### src/rtl/button_conditioner.sv
// button_conditioner
//   Turns one raw pushbutton pin into a clean debounced level plus
//   single-cycle press, release and hold strobes. The raw pin is
//   synchronised through two flops and then a four-state debounce FSM
//   decides when a change has been stable long enough to accept.
//
//   `release` is a reserved word in SystemVerilog, so the release strobe
//   is exposed as release_pulse.
//
//   debug_state mirrors the FSM state register for observation.
//
//   All strobes use the same rule: a pulse is high for exactly one clock,
//   is registered, and has no handshake. Consumers must sample it every
//   cycle.

module button_conditioner #(
  parameter int DEBOUNCE_CYCLES = 500000,
  parameter int HOLD_CYCLES     = 0,
  parameter int ACTIVE_LOW      = 1
) (
  input  logic       clock,
  input  logic       reset,
  input  logic       btn_raw,
  output logic       level,
  output logic       press,
  output logic       release_pulse,
  output logic       hold,
  output logic [1:0] debug_state
);

  // Counter widths. The hold counter keeps at least one bit so the design
  // still elaborates when hold is disabled.
  localparam int CW = $clog2(DEBOUNCE_CYCLES + 1);
  localparam int HW = (HOLD_CYCLES > 0) ? $clog2(HOLD_CYCLES + 1) : 1;

  localparam logic [CW-1:0] CNT_ONE   = CW'(1);
  localparam logic [CW-1:0] CNT_ZERO  = CW'(0);
  localparam logic [CW-1:0] CNT_LAST  = CW'(DEBOUNCE_CYCLES - 1);
  localparam logic [HW-1:0] HOLD_ONE  = HW'(1);
  localparam logic [HW-1:0] HOLD_ZERO = HW'(0);
  localparam logic [HW-1:0] HOLD_LAST = HW'(HOLD_CYCLES);
  localparam logic [HW-1:0] HOLD_PRE  = HW'(HOLD_CYCLES - 1);

  // Pin value that means "pressed".
  localparam logic PRESSED_POL  = (ACTIVE_LOW != 0) ? 1'b0 : 1'b1;
  localparam logic RELEASED_POL = ~PRESSED_POL;

  typedef enum logic [1:0] {
    IDLE         = 2'd0,
    PRESS_WAIT   = 2'd1,
    PRESSED      = 2'd2,
    RELEASE_WAIT = 2'd3
  } state_t;

  // Synchroniser flops.
  logic s1;
  logic s2;
  logic p;

  // FSM state and counters.
  state_t        state;
  state_t        state_next;
  logic [CW-1:0] cnt;
  logic [CW-1:0] cnt_next;
  logic [HW-1:0] hold_cnt;
  logic [HW-1:0] hold_cnt_next;

  // Next values of the registered outputs.
  logic level_next;
  logic press_next;
  logic release_next;
  logic hold_next;

  // Two-flop synchroniser. It resets to the released polarity, so a button
  // held through reset is seen as a fresh press and is re-debounced.
  always_ff @(posedge clock) begin
    if (reset) begin
      s1 <= RELEASED_POL;
      s2 <= RELEASED_POL;
    end else begin
      s1 <= btn_raw;
      s2 <= s1;
    end
  end

  assign p = (s2 == PRESSED_POL);

  // State, counter and output registers.
  always_ff @(posedge clock) begin
    if (reset) begin
      state         <= IDLE;
      cnt           <= CNT_ZERO;
      hold_cnt      <= HOLD_ZERO;
      level         <= 1'b0;
      press         <= 1'b0;
      release_pulse <= 1'b0;
      hold          <= 1'b0;
    end else begin
      state         <= state_next;
      cnt           <= cnt_next;
      hold_cnt      <= hold_cnt_next;
      level         <= level_next;
      press         <= press_next;
      release_pulse <= release_next;
      hold          <= hold_next;
    end
  end

  // Next-state and output decode for the debounce FSM.
  // cnt counts consecutive stable samples of the candidate level. It starts
  // at 1 on the sample that first disagrees with the accepted level, so the
  // change is accepted on the DEBOUNCE_CYCLES-th stable sample.
  // hold_cnt only advances while the FSM is in PRESSED and saturates at
  // HOLD_CYCLES, which limits hold to one pulse per press.
  always_comb begin
    state_next    = state;
    cnt_next      = cnt;
    hold_cnt_next = hold_cnt;
    level_next    = level;
    press_next    = 1'b0;
    release_next  = 1'b0;
    hold_next     = 1'b0;

    unique case (state)
      IDLE: begin
        level_next = 1'b0;
        if (p) begin
          state_next = PRESS_WAIT;
          cnt_next   = CNT_ONE;
        end
      end

      PRESS_WAIT: begin
        if (!p) begin
          // Bounce: go back without emitting a pulse.
          state_next = IDLE;
          cnt_next   = CNT_ZERO;
        end else if (cnt == CNT_LAST) begin
          state_next    = PRESSED;
          cnt_next      = CNT_ZERO;
          hold_cnt_next = HOLD_ZERO;
          level_next    = 1'b1;
          press_next    = 1'b1;
        end else begin
          cnt_next = cnt + CNT_ONE;
        end
      end

      PRESSED: begin
        level_next = 1'b1;
        if (!p) begin
          state_next = RELEASE_WAIT;
          cnt_next   = CNT_ONE;
        end else if ((HOLD_CYCLES != 0) && (hold_cnt != HOLD_LAST)) begin
          hold_cnt_next = hold_cnt + HOLD_ONE;
          if (hold_cnt == HOLD_PRE) begin
            hold_next = 1'b1;
          end
        end
      end

      RELEASE_WAIT: begin
        // level stays high until the release is accepted. hold_cnt is
        // frozen here and resumes if the release turns out to be a bounce.
        if (p) begin
          state_next = PRESSED;
          cnt_next   = CNT_ZERO;
        end else if (cnt == CNT_LAST) begin
          state_next   = IDLE;
          cnt_next     = CNT_ZERO;
          level_next   = 1'b0;
          release_next = 1'b1;
        end else begin
          cnt_next = cnt + CNT_ONE;
        end
      end

      default: begin
        state_next = IDLE;
        cnt_next   = CNT_ZERO;
        level_next = 1'b0;
      end
    endcase
  end

  assign debug_state = state;

endmodule

### config.mk
export PLATFORM = ihp-sg13g2
export DESIGN_NAME = button_conditioner
export DESIGN_NICKNAME = d
export VERILOG_FILES = /design/src/rtl/button_conditioner.sv
export SDC_FILE = /design/constraint.sdc
export NUM_CORES = 1
export LEC_CHECK = 0
export BUFFER_PORTS_ARGS = -buffer_cell sg13g2_buf_2
export CELL_PAD_IN_SITES_DETAIL_PLACEMENT = 1
export CELL_PAD_IN_SITES_GLOBAL_PLACEMENT = 2
export CORE_MARGIN = 20
export CORE_UTILIZATION = 32
export DETAILED_ROUTE_END_ITERATION = 8
export PLACE_DENSITY = 0.79
export REMOVE_ABC_BUFFERS = 1
export SYNTH_ARGS = -nofsm -noshare
export SYNTH_HDL_FRONTEND = slang
export SYNTH_SLANG_ARGS = --single-unit
### constraint.sdc
create_clock -name clock -period 1.4 [get_ports clock]
set_input_delay 0.07 -clock clock [delete_from_list [all_inputs] [get_ports clock]]
set_output_delay 0.07 -clock clock [all_outputs]
set_load 0.05 [all_outputs]
## Word level (Yosys, flattened, before mapping)

Index checks and enable logic that the tools add are counted.

- Register bits after elaboration: 26
- Latch bits: 0
- Memory bits (writable): 0
- Memory bits (read-only): 0
- Bits of input ports: 3
- Output and inout bits: 6
- Word-level logic and storage cells: 48
- Memories kept: 0

- Add/sub/neg operators: 1
- Multiply operators: 0
- Divide/modulo/power cells: 0
- Order comparisons: 0
- Eq/ne operators: 12
- Shift operators: 0
- Muxes and demuxes: 19
- Bitwise logic cells: 3
- Reduce and logical (&&, ||, !) cells: 6

Operator list:

| operator | count |
|---|---|
| 19-bit two-way mux | 5 |
| 19-bit case mux with 4 select lines | 1 |
| 19-bit by 1-bit adder with 19-bit output (second input constant) | 1 |
| 19-bit == test (second input constant) | 1 |
| 2-bit two-way mux | 6 |
| 2-bit != test (second input constant) | 6 |
| 2-bit case mux with 4 select lines | 1 |
| 4-bit AND reduction | 2 |
| 3-bit != test (second input constant) | 2 |
| 3-bit OR reduction | 2 |
| 1-bit two-way mux | 5 |
| 2-bit == test (second input constant) | 2 |
| 1-bit case mux with 4 select lines | 1 |
| 1-bit inverter | 3 |
| 2-bit by 1-bit == test with 1-bit output (second input constant) | 1 |
| 2-bit logical NOT | 1 |
| 2-bit AND reduction | 1 |

## Longest topological paths before layout

Gate-level depths: netlist (run 1).

- Word-level depth: 4
- Depth in mapped cells: 7
- Depth with buffers taken out: 5

## Least setup slack after synthesis (run 1)

Ideal clock, no wire load.

- Path kind: register to register
- From: reg state[1], in the netlist debug_state[1]
- To: reg cnt[7]
- Setup time: 0.122 ns
- Data arrival time: 1.156 ns
- Required time: 1.278 ns
- Path slack: 0.122 ns
- Cell stages (with the launch flop): 8
- Buffers on the path: 2
- Clock period less this slack: 1.278 ns
- Cells stage by stage: dfrbpq_1 buf_8 xnor2_1 nand2_2 buf_4 nor4_1 a21oi_1 nor2_1

- Longest elaborated chain between the ends: 3
- Elaborated cells between the ends (all ways): 8
- Those cells by class: eq/ne: 5; mux: 1; reduce/logical: 2

Ends and longest elaborated chain:

| item | line | RTL |
|---|---|---|
| start, declared | 61 | `state_t state;` |
| start signal, assigned | 99 | `state <= state_next;` |
| 2-bit == test or 2-bit logical NOT (tied branches) | 124 | `unique case (state)` |
| 2-bit != test (no line) | -- |  |
| 2-bit AND reduction (no line) | -- |  |
| end signal, assigned | 100 | `cnt <= cnt_next;` |
| end, declared | 63 | `logic [CW-1:0] cnt;` |

Several ways; a longest one is shown, not always the timed one.
A chain may end at the register's enable or synchronous reset.

## Worst setup path after layout (run 1)

- From: reg cnt[0]
- To: reg cnt[15]

- Longest elaborated chain between the ends: 4
- Elaborated cells between the ends (all ways): 6
- Those cells by class: add/sub: 1; eq/ne: 1; mux: 4

Ends and longest elaborated chain:

| item | line |
|---|---|
| 19-bit by 1-bit adder with 19-bit output or 19-bit == test (tied branches) | -- |
| 19-bit two-way mux * | 138, 168 |
| 19-bit two-way mux, on equally long branches | 165, 134 |
| 19-bit case mux with 4 select lines * | 124 |

Every way passes the cells marked *; elsewhere a longest branch is shown, timed or not.

==> results of run 1 <==
## layout by cell type (no fill, tap or decap), drive strengths merged
master	n
nor3	9
a21o	1
mux2	2
and4	2
nor2	16
nand2b	3
inv	13
tielo	1
dfrbpq	26
nand3	6
or3	1
buf	33
nand4	13
or2	5
and2	3
nand3b	4
and3	2
a22oi	8
nor4	9
a21oi	15
o21ai	18
xnor2	1
nor2b	5
tiehi	26
nand2	14
## stage by stage
step / instance area (um2) / setup WS, ps
6_report: 3160 / 128
4_1_cts: 3120 / 107
3_5_place_dp: 3040 / 123
2_1_floorplan: 2860 / 39.5
3_3_place_gp: 3040 / 151
5_1_grt: 3160 / -6.66
## where the power goes
part,internal (uW),switching (uW)
Clock,137,172
Sequential,1000,3.66
Combinational,12.9,33.9
## worst reg2reg max path: stages, from the launching register on
cell      delay (ps)
dfrbpq_1         250
nand3_1          200
buf_1            120
nor2_1            60
buf_1            160
nand4_1          160
or3_1            160
nand3_1           40
## per-layer routing
metal | global-route usage | up-vias
Metal5 | 0 | -
Metal4 | 0 | 0
Metal3 | 0.0671 | 21
Metal2 | 0.122 | 631
Metal1 | - | 761
## cell usage after synthesis, types with 2 or more instances
library cell,count
a21oi_1,15
a22oi_1,8
and2_1,3
and3_1,2
and4_1,2
buf_1,4
buf_2,2
buf_4,2
dfrbpq_1,26
inv_1,11
mux2_1,2
nand2_1,13
nand2b_1,3
nand3_1,6
nand3b_1,4
nand4_1,13
nor2_1,15
nor2b_1,5
nor3_1,8
nor4_1,8
o21ai_1,18
or2_1,5
## cell type report
class                           count  area share
Timing Repair Buffer               28      0.0688
Clock inverter                      2     0.00344
Multi-Input combinational cell    137       0.421
Sequential cell                    26       0.403
Inverter                           11      0.0189
Clock buffer                        5      0.0229
Tie cell                           27      0.0620
## state kept, by name, indices dropped and copies added (netlist names)
name and count:
cnt 19, debug_state 2, level 1, press 1
release_pulse 1, s1 1, s2 1
## cell families (layout without fill, tap and decap cells)
kind of cell / after synthesis / after routing / share of synthesized area
compound gates: 42 / 42 / 0.144
xor+xnor: 1 / 1 / 0.00522
buf+inv: 20 / 46 / 0.0574
flops: 26 / 26 / 0.458
mux: 2 / 2 / 0.0131
other cells: 2 / 27 / 0.00522
simple gates: 92 / 92 / 0.317
## final timing paths
check                             start  endpoint
worst max-delay path             cnt[0]   cnt[15]
worst min register to register       s1        s2
worst max register to register   cnt[0]   cnt[15]
worst min-delay path            btn_raw        s1
==> flow_summary.toml, run 1 <==
[min_path]
hp-class = "input pin to flip-flop"
min_path_cells = 2

[sta]
whs_ps = 32.6
fmax_ghz = 0.786
finalHoldViolCount = 0
min_period_ps = 1270
slew_headroom = 0.879
drv_fanout = 0
fin_setup_tns_ps = 0
slew_violations = 0
fin_crit_sh = 0.908
setup-violations-final = 0
finalClockSkew_ps = 3.23
worst_slew_pin_slew_ps = 302

[floorplan]
rows = 23
dieArea_um2 = 17700
tap_cells = 0
die_x_um = 133
die_h_um = 133
initial_core_util = 0.345
core_region_area_um2 = 8050
io_pins = 9

[placement]
dp_cells = 224
dp_hpwl_um = 4120
globalplace.congestion = 0.470
port-buffer-count = 7

[run_status]
status = "complete, no violations"

[worst_setup_path]
rr_worst_depth = 7
r2r_slack_ps = 130
path_class = "flip-flop to flip-flop"
critPathSlowestCell = "dfrbpq_1"
worst-path-stages = 7
end_kind = "flip-flop"
path_cells = "nand3_1 > buf_1 > nor2_1 > buf_1 > nand4_1 > or3_1 > nand3_1"
arrival_ps = 1360
critPathMaxStageDelay_ps = 250
crit_fanout = 8
crit_family = "simple AND/OR/NAND/NOR gates"
path_buf_inv = 2
critical_path_required_ps = 1480
cp-start-kind = "flip-flop"

[cts]
cts.root.buffer_cell = "buf_4"
htreeDepth = 2
cts_made_buffers = 5
cts_tree = "built"
insertion_delay_ps = 200
cts_resized = 0
cts_hold_buf = 0
clockBufferDepth = 2
post-cts-setup-buffers = 0
clock-sinks = 26
path_clk_slew_ps = 50

[global_route]
overflow = 0
first_global_vias = 1470
grt_pass1_wl_um = 8970
antenna_found_initial = 0
track_usage = 0.0456
grt_max_degree = 9

[routing]
vias_per_cell = 5.99
via_count = 1413
metal3_length_um = 2340
drt_first_pass_iters = 4
dr.max_layer_used = "Metal4"
wirelength_um = 5460
wl_per_cell_um = 23.1
drc = 0
first_iter_violations = 48
drtAntennaViolNets = 0
metal2_length_um = 2970
metal4_length_um = 155

[cells_and_area]
diodes = 0
final_cells = 236
multi_input_area_um2 = 1330
fin_util = 0.393
nets = 239
area_delta_synth_final_pct = 13.8
seqCellArea_um2 = 1270
layout-drive-gt1-share = 0.0720
fillers = 602

[synth]
synth.avg_cell_area_um2 = 15.0
yosysTopAreaCell = "dfrbpq_1"
ys_warn_count = 1
yosysTopAreaCellShare = 0.458
ys_seq_area_frac = 0.458
synthFlopType = "dfrbpq_1"
synth_cell_types = 32
syn_inst = 185
ys_ff_latch = 26
netlist_area_um2 = 2780
synthTopCellsByArea = "dfrbpq_1 (46%), o21ai_1 (5.9%), nand4_1 (5.1%), a21oi_1 (4.9%), nor2_1 (3.9%)"

[job]
drv_cap = 0

[pwr]
cellPowerDensity_nw_per_um2 = 430
vdd_drop_max_mv = 2.71
power_uw = 1360
cellLeakagePower_uw = 0.290
Power figures use the tool's default switching activity.
==> run 2, diff against run 1 <==
--- a/config.mk
+++ b/config.mk
@@ -11,7 +11,7 @@
 export CORE_MARGIN = 20
 export CORE_UTILIZATION = 32
 export DETAILED_ROUTE_END_ITERATION = 8
-export PLACE_DENSITY = 0.79
+export PLACE_DENSITY = 0.81
 export REMOVE_ABC_BUFFERS = 1
 export SYNTH_ARGS = -nofsm -noshare
 export SYNTH_HDL_FRONTEND = slang
==> constraint.sdc (replaced) <==
create_clock -name clock -period 1.05 [get_ports clock]
set_input_delay 0.0525 -clock clock [delete_from_list [all_inputs] [get_ports clock]]
set_output_delay 0.0525 -clock clock [all_outputs]
set_load 0.05 [all_outputs]
==> flow_summary.toml, run 2 (synthesis results as in run 1) <==
[global_route]
overflow = 0
grt-busiest-layer = "Metal2"
grt_use_metal3 = 0.0745
grt_pass1_wl_um = 9520
grtUsagemetal4 = 0
grt_util_metal2 = 0.122
antenna_found_initial = 0
grt_max_degree = 9
first_global_vias = 1607
track_usage = 0.0478

[sta]
timing.final.ws_setup_ps = -31.5
finalClockSkew_ps = 5.15
worst_slew_pin_slew_ps = 187
slew_headroom = 0.926
rsz0062_at_grt = "yes"
setup-violations-final = 7
fin_crit_sh = 1.03
drv_fanout = 0
fmax_ghz = 0.925
fin_setup_tns_ps = -98.5
min_period_ps = 1080
slew_violations = 0
finalHoldViolCount = 0

[worst_setup_path]
end_kind = "flip-flop"
critical_path_required_ps = 1130
rr_worst_depth = 7
r2r_start = "cnt[9]"
path_class = "flip-flop to flip-flop"
r2r_slack_ps = -30
crit_fanout = 5
reg2reg_to = "cnt[17]"
cp-start-kind = "flip-flop"
arrival_ps = 1160

[routing]
drtAntennaViolNets = 0
vias_per_cell = 5.39
metal4_length_um = 44
via_count = 1557
wirelength_um = 6210
drt_first_pass_iters = 4
metal3_length_um = 2530
metal2_length_um = 3630
first_iter_violations = 82
wl_per_cell_um = 21.5
drc = 0

[cts]
cts_made_buffers = 5
clockBufferDepth = 2
htreeDepth = 2
cts.root.buffer_cell = "buf_4"
insertion_delay_ps = 200
cts_tree = "built"
clock-sinks = 26
path_clk_slew_ps = 50

[cells_and_area]
area_delta_synth_final_pct = 38.6
final_cell_mix = "buf_1 (51), tiehi (26), buf_2 (20)"
nets = 292
fillers = 588
layout-drive-gt1-share = 0.260
final_common_cell = "buf_1"
top_register = "cnt"
fin_util = 0.478
diodes = 0
largest_reg_flops = 19

[min_path]
hp-start = "reset"
min_path_cells = 2
holdPathEnd = "cnt[6]"
hp-class = "input pin to flip-flop"

[floorplan]
die_h_um = 133
rows = 23
core_region_area_um2 = 8050
die_x_um = 133
dieArea_um2 = 17700
initial_core_util = 0.345
tap_cells = 0
io_pins = 9

[pwr]
clockPowerShare = 0.224
vdd_drop_max_mv = 7.61
pwr-share-seq = 0.734
power_uw = 1830
power.switching_uw = 280
cellLeakagePower_uw = 0.251
cellPowerDensity_nw_per_um2 = 474
comb_power_share = 0.043
p_int_uw = 1550
switching_share = 0.153

[run_status]
violations = "setup timing"
status = "finished with violations"

[job]
drv_cap = 0

[placement]
port-buffer-count = 7
dp_hpwl_um = 4630
globalplace.congestion = 0.471
-- run 2: cell count changes in the layout (fill, tap and decap cells not counted), sizes merged --
cell	previous run	this run
dlygate4sd3	0	1
buf	33	85
-- run 2: final cells by class --
| type | instances | area [um2] | area share |
|---|---|---|---|
| Clock buffer | 5 | 72.6 | 0.0188 |
| Clock inverter | 2 | 10.9 | 0.00282 |
| Inverter | 11 | 59.9 | 0.0155 |
| Multi-Input combinational cell | 137 | 1480 | 0.384 |
| Sequential cell | 26 | 1300 | 0.338 |
| Tie cell | 27 | 196 | 0.0508 |
| Timing Repair Buffer | 81 | 735 | 0.191 |
-- run 2: worst max path at each step --
| stage | from | end | slack [ps] | depth (start not counted) |
|---|---|---|---|---|
| 6_report | cnt[9] | cnt[17] | -30 | 7 |
| 3_3_place_gp | cnt[6] | cnt[10] | -60 | 6 |
| 2_1_floorplan | debug_state[1] | cnt[13] | -310 | 5 |
| 4_1_cts | cnt[18] | debug_state[1] | -10 | 6 |
| 3_5_place_dp | cnt[10] | cnt[15] | -60 | 6 |
| 5_1_grt | cnt[2] | cnt[8] | -120 | 9 |
-- run 2: what timing repair did --
item                                   4_1_cts  5_1_grt
setup endpoints to repair                   19       23
setup buffers                                7       13
pin swaps                                   11       26
resized for setup                           24       33
hold buffers                                 0        1
endpoints found under the hold margin        0        1
-- run 2: per-layer routing --
metal / part of all wire / up-vias
Metal4: 0.0071 / 0
Metal5: 0 / -
Metal2: 0.59 / 677
Metal3: 0.41 / 12
Metal1: - / 868
-- run 2: power by group through the flow --
stage,clock network (uW),logic (uW),registers (uW)
CTS,419,66.5,1340
floorplan,0,33.0,1360
global route,456,86.8,1340
global placement,0,63.4,1360
detailed placement,0,64.1,1360
finish,409,77.7,1340
-- run 2: through the flow --
step / setup slack [ps] / cells / hold slack (ps) / area (um2)
2_1_floorplan: -311 / 201 / 105 / 2860
3_3_place_gp: -64.8 / 264 / 218 / 3370
3_5_place_dp: -62.8 / 264 / 220 / 3370
4_1_cts: -11.1 / 277 / 10.5 / 3590
5_1_grt: -119 / 289 / 58.7 / 3850
6_report: -31.5 / 289 / 54.7 / 3850
-- run 2: critical path, stage by stage, from the launching register on --
cell and delay [ps]:
dfrbpq_2 210, nand4_1 170, nor3_2 110, buf_2 130, buf_1 80, nand2_1 70, o21ai_1 110, o21ai_1 80
==> run 3, diff against run 2 <==
--- a/config.mk
+++ b/config.mk
@@ -5,13 +5,13 @@
 export SDC_FILE = /design/constraint.sdc
 export NUM_CORES = 1
 export LEC_CHECK = 0
-export BUFFER_PORTS_ARGS = -buffer_cell sg13g2_buf_2
+export BUFFER_PORTS_ARGS = -buffer_cell sg13g2_buf_4
 export CELL_PAD_IN_SITES_DETAIL_PLACEMENT = 1
 export CELL_PAD_IN_SITES_GLOBAL_PLACEMENT = 2
 export CORE_MARGIN = 20
 export CORE_UTILIZATION = 32
 export DETAILED_ROUTE_END_ITERATION = 8
-export PLACE_DENSITY = 0.81
+export PLACE_DENSITY = 0.65
 export REMOVE_ABC_BUFFERS = 1
 export SYNTH_ARGS = -nofsm -noshare
 export SYNTH_HDL_FRONTEND = slang
==> flow_summary.toml, run 3 (synthesis results as in run 1) <==
[run_status]
status = "finished with violations"
violations = "setup timing"

[floorplan]
die_h_um = 133
tap_cells = 0
core_region_area_um2 = 8050
io_pins = 9
die_x_um = 133
rows = 23
initial_core_util = 0.345
dieArea_um2 = 17700

[cells_and_area]
final_common_cell = "buf_1"
largest_reg_flops = 19
diodes = 0
area_delta_synth_final_pct = 43.4
nets = 303
fillers = 591
top_register = "cnt"
layout-drive-gt1-share = 0.253
final_cell_mix = "buf_1 (57), tiehi (26), o21ai_1 (18), buf_2 (18), dfrbpq_1 (17)"

[cts]
cts_made_buffers = 5
cts_hold_buf = 0
insertion_delay_ps = 200
clockBufferDepth = 2
clock-sinks = 26
path_clk_slew_ps = 50
cts_tree = "built"
htreeDepth = 2
cts.root.buffer_cell = "buf_4"

[worst_setup_path]
arrival_ps = 1230
crit_family = "simple AND/OR/NAND/NOR gates"
crit_fanout = 2
cp-start-kind = "flip-flop"
critPathMaxStageDelay_ps = 190
r2r_slack_ps = -100
reg2reg_to = "cnt[5]"
rr_worst_depth = 8
path_cells = "nand3_1 > buf_2 > nor2_2 > nand4_1 > buf_2 > buf_8 > a22oi_1 > nor2_1"
path_buf_inv = 3
cp_common_cell = "buf_2"
r2r_start = "cnt[2]"
end_kind = "flip-flop"
critPathSlowestCell = "dfrbpq_1"
path_class = "flip-flop to flip-flop"
critPathLaunch = "cnt[2]"
critical_path_required_ps = 1140

[min_path]
holdPathEnd = "cnt[14]"
min_path_cells = 2
hp-start = "reset"
hp-class = "input pin to flip-flop"

[global_route]
first_global_vias = 1665
overflow = 0
antenna_found_initial = 0
grt_pass1_wl_um = 10000
track_usage = 0.0500
grt_max_degree = 9

[routing]
vias_per_cell = 5.67
via_count = 1700
metal3_length_um = 2710
metal2_length_um = 3740
drt_first_pass_iters = 4
wl_per_cell_um = 21.9
metal4_length_um = 123
first_iter_violations = 65
drtAntennaViolNets = 0
dr.max_layer_used = "Metal4"
drc = 0
wirelength_um = 6570

[sta]
min_period_ps = 1150
finalHoldViolCount = 0
drv_fanout = 0
slew_headroom = 0.924
worst_slew_pin_slew_ps = 191
finalClockSkew_ps = 6.88
fin_crit_sh = 1.09
fin_setup_tns_ps = -773
timing.final.ws_setup_ps = -95.6
slew_violations = 0
fmax_ghz = 0.873
rsz0062_at_grt = "yes"
setup-violations-final = 17

[placement]
globalplace.congestion = 0.477
place_ws_ps = -126
dp_hpwl_um = 4800
port-buffer-count = 7

[pwr]
power_uw = 1820
vdd_drop_max_mv = 8.71
cellPowerDensity_nw_per_um2 = 457
cellLeakagePower_uw = 0.241

[job]
drv_cap = 0
[run 3: changes by cell type in the layout (fill, tap and decap cells not counted), sizes merged]
| cell | before | now |
|---|---|---|
| dlygate4sd3 | 1 | 0 |
| buf | 85 | 97 |
[run 3: cell type report]
type | count | area (um2) | share of cell area
Sequential cell | 26 | 1290 | 0.324
Timing Repair Buffer | 92 | 896 | 0.225
Inverter | 11 | 59.9 | 0.0150
Multi-Input combinational cell | 137 | 1460 | 0.366
Clock buffer | 5 | 72.6 | 0.0182
Tie cell | 27 | 196 | 0.0492
Clock inverter | 2 | 10.9 | 0.00273
[run 3: per-stage QoR]
step           hold slack [ps]  cell area (um2)  utilization  std cells
2_1_floorplan              105             2860            -        201
3_3_place_gp               227             3470        0.431        271
3_5_place_dp               231             3470        0.431        271
4_1_cts                   16.6             3730        0.463        286
5_1_grt                   17.7             3990        0.495        300
6_report                  23.4             3990        0.495        300
[run 3: routing by layer]
metal	track usage	up-vias
Metal5	0	-
Metal4	0	0
Metal3	0.0782	22
Metal2	0.128	787
Metal1	-	891
[run 3: what timing repair did]
| action | 4_1_cts | 5_1_grt |
|---|---|---|
| setup buffers | 8 | 15 |
| endpoints found under the setup margin | 23 | 23 |
| pin swaps | 16 | 35 |
| resized for setup | 28 | 30 |
[run 3: where the power goes]
| part | switching [uW] | internal (uW) | total [uW] |
|---|---|---|---|
| Combinational | 52.5 | 30.4 | 83.0 |
| Clock | 216 | 182 | 399 |
| Sequential | 2.89 | 1340 | 1340 |
| Total | 272 | 1550 | 1820 |
[run 3: worst max path at each step]
stage                           to  slack, ps  depth (start not counted)
floorplan                  cnt[13]       -310                          5
global route                cnt[5]       -210                          8
finish                      cnt[5]       -100                          8
CTS                        cnt[15]        -60                          7
detailed placement           level       -130                          5
global placement    debug_state[1]        -70                          5
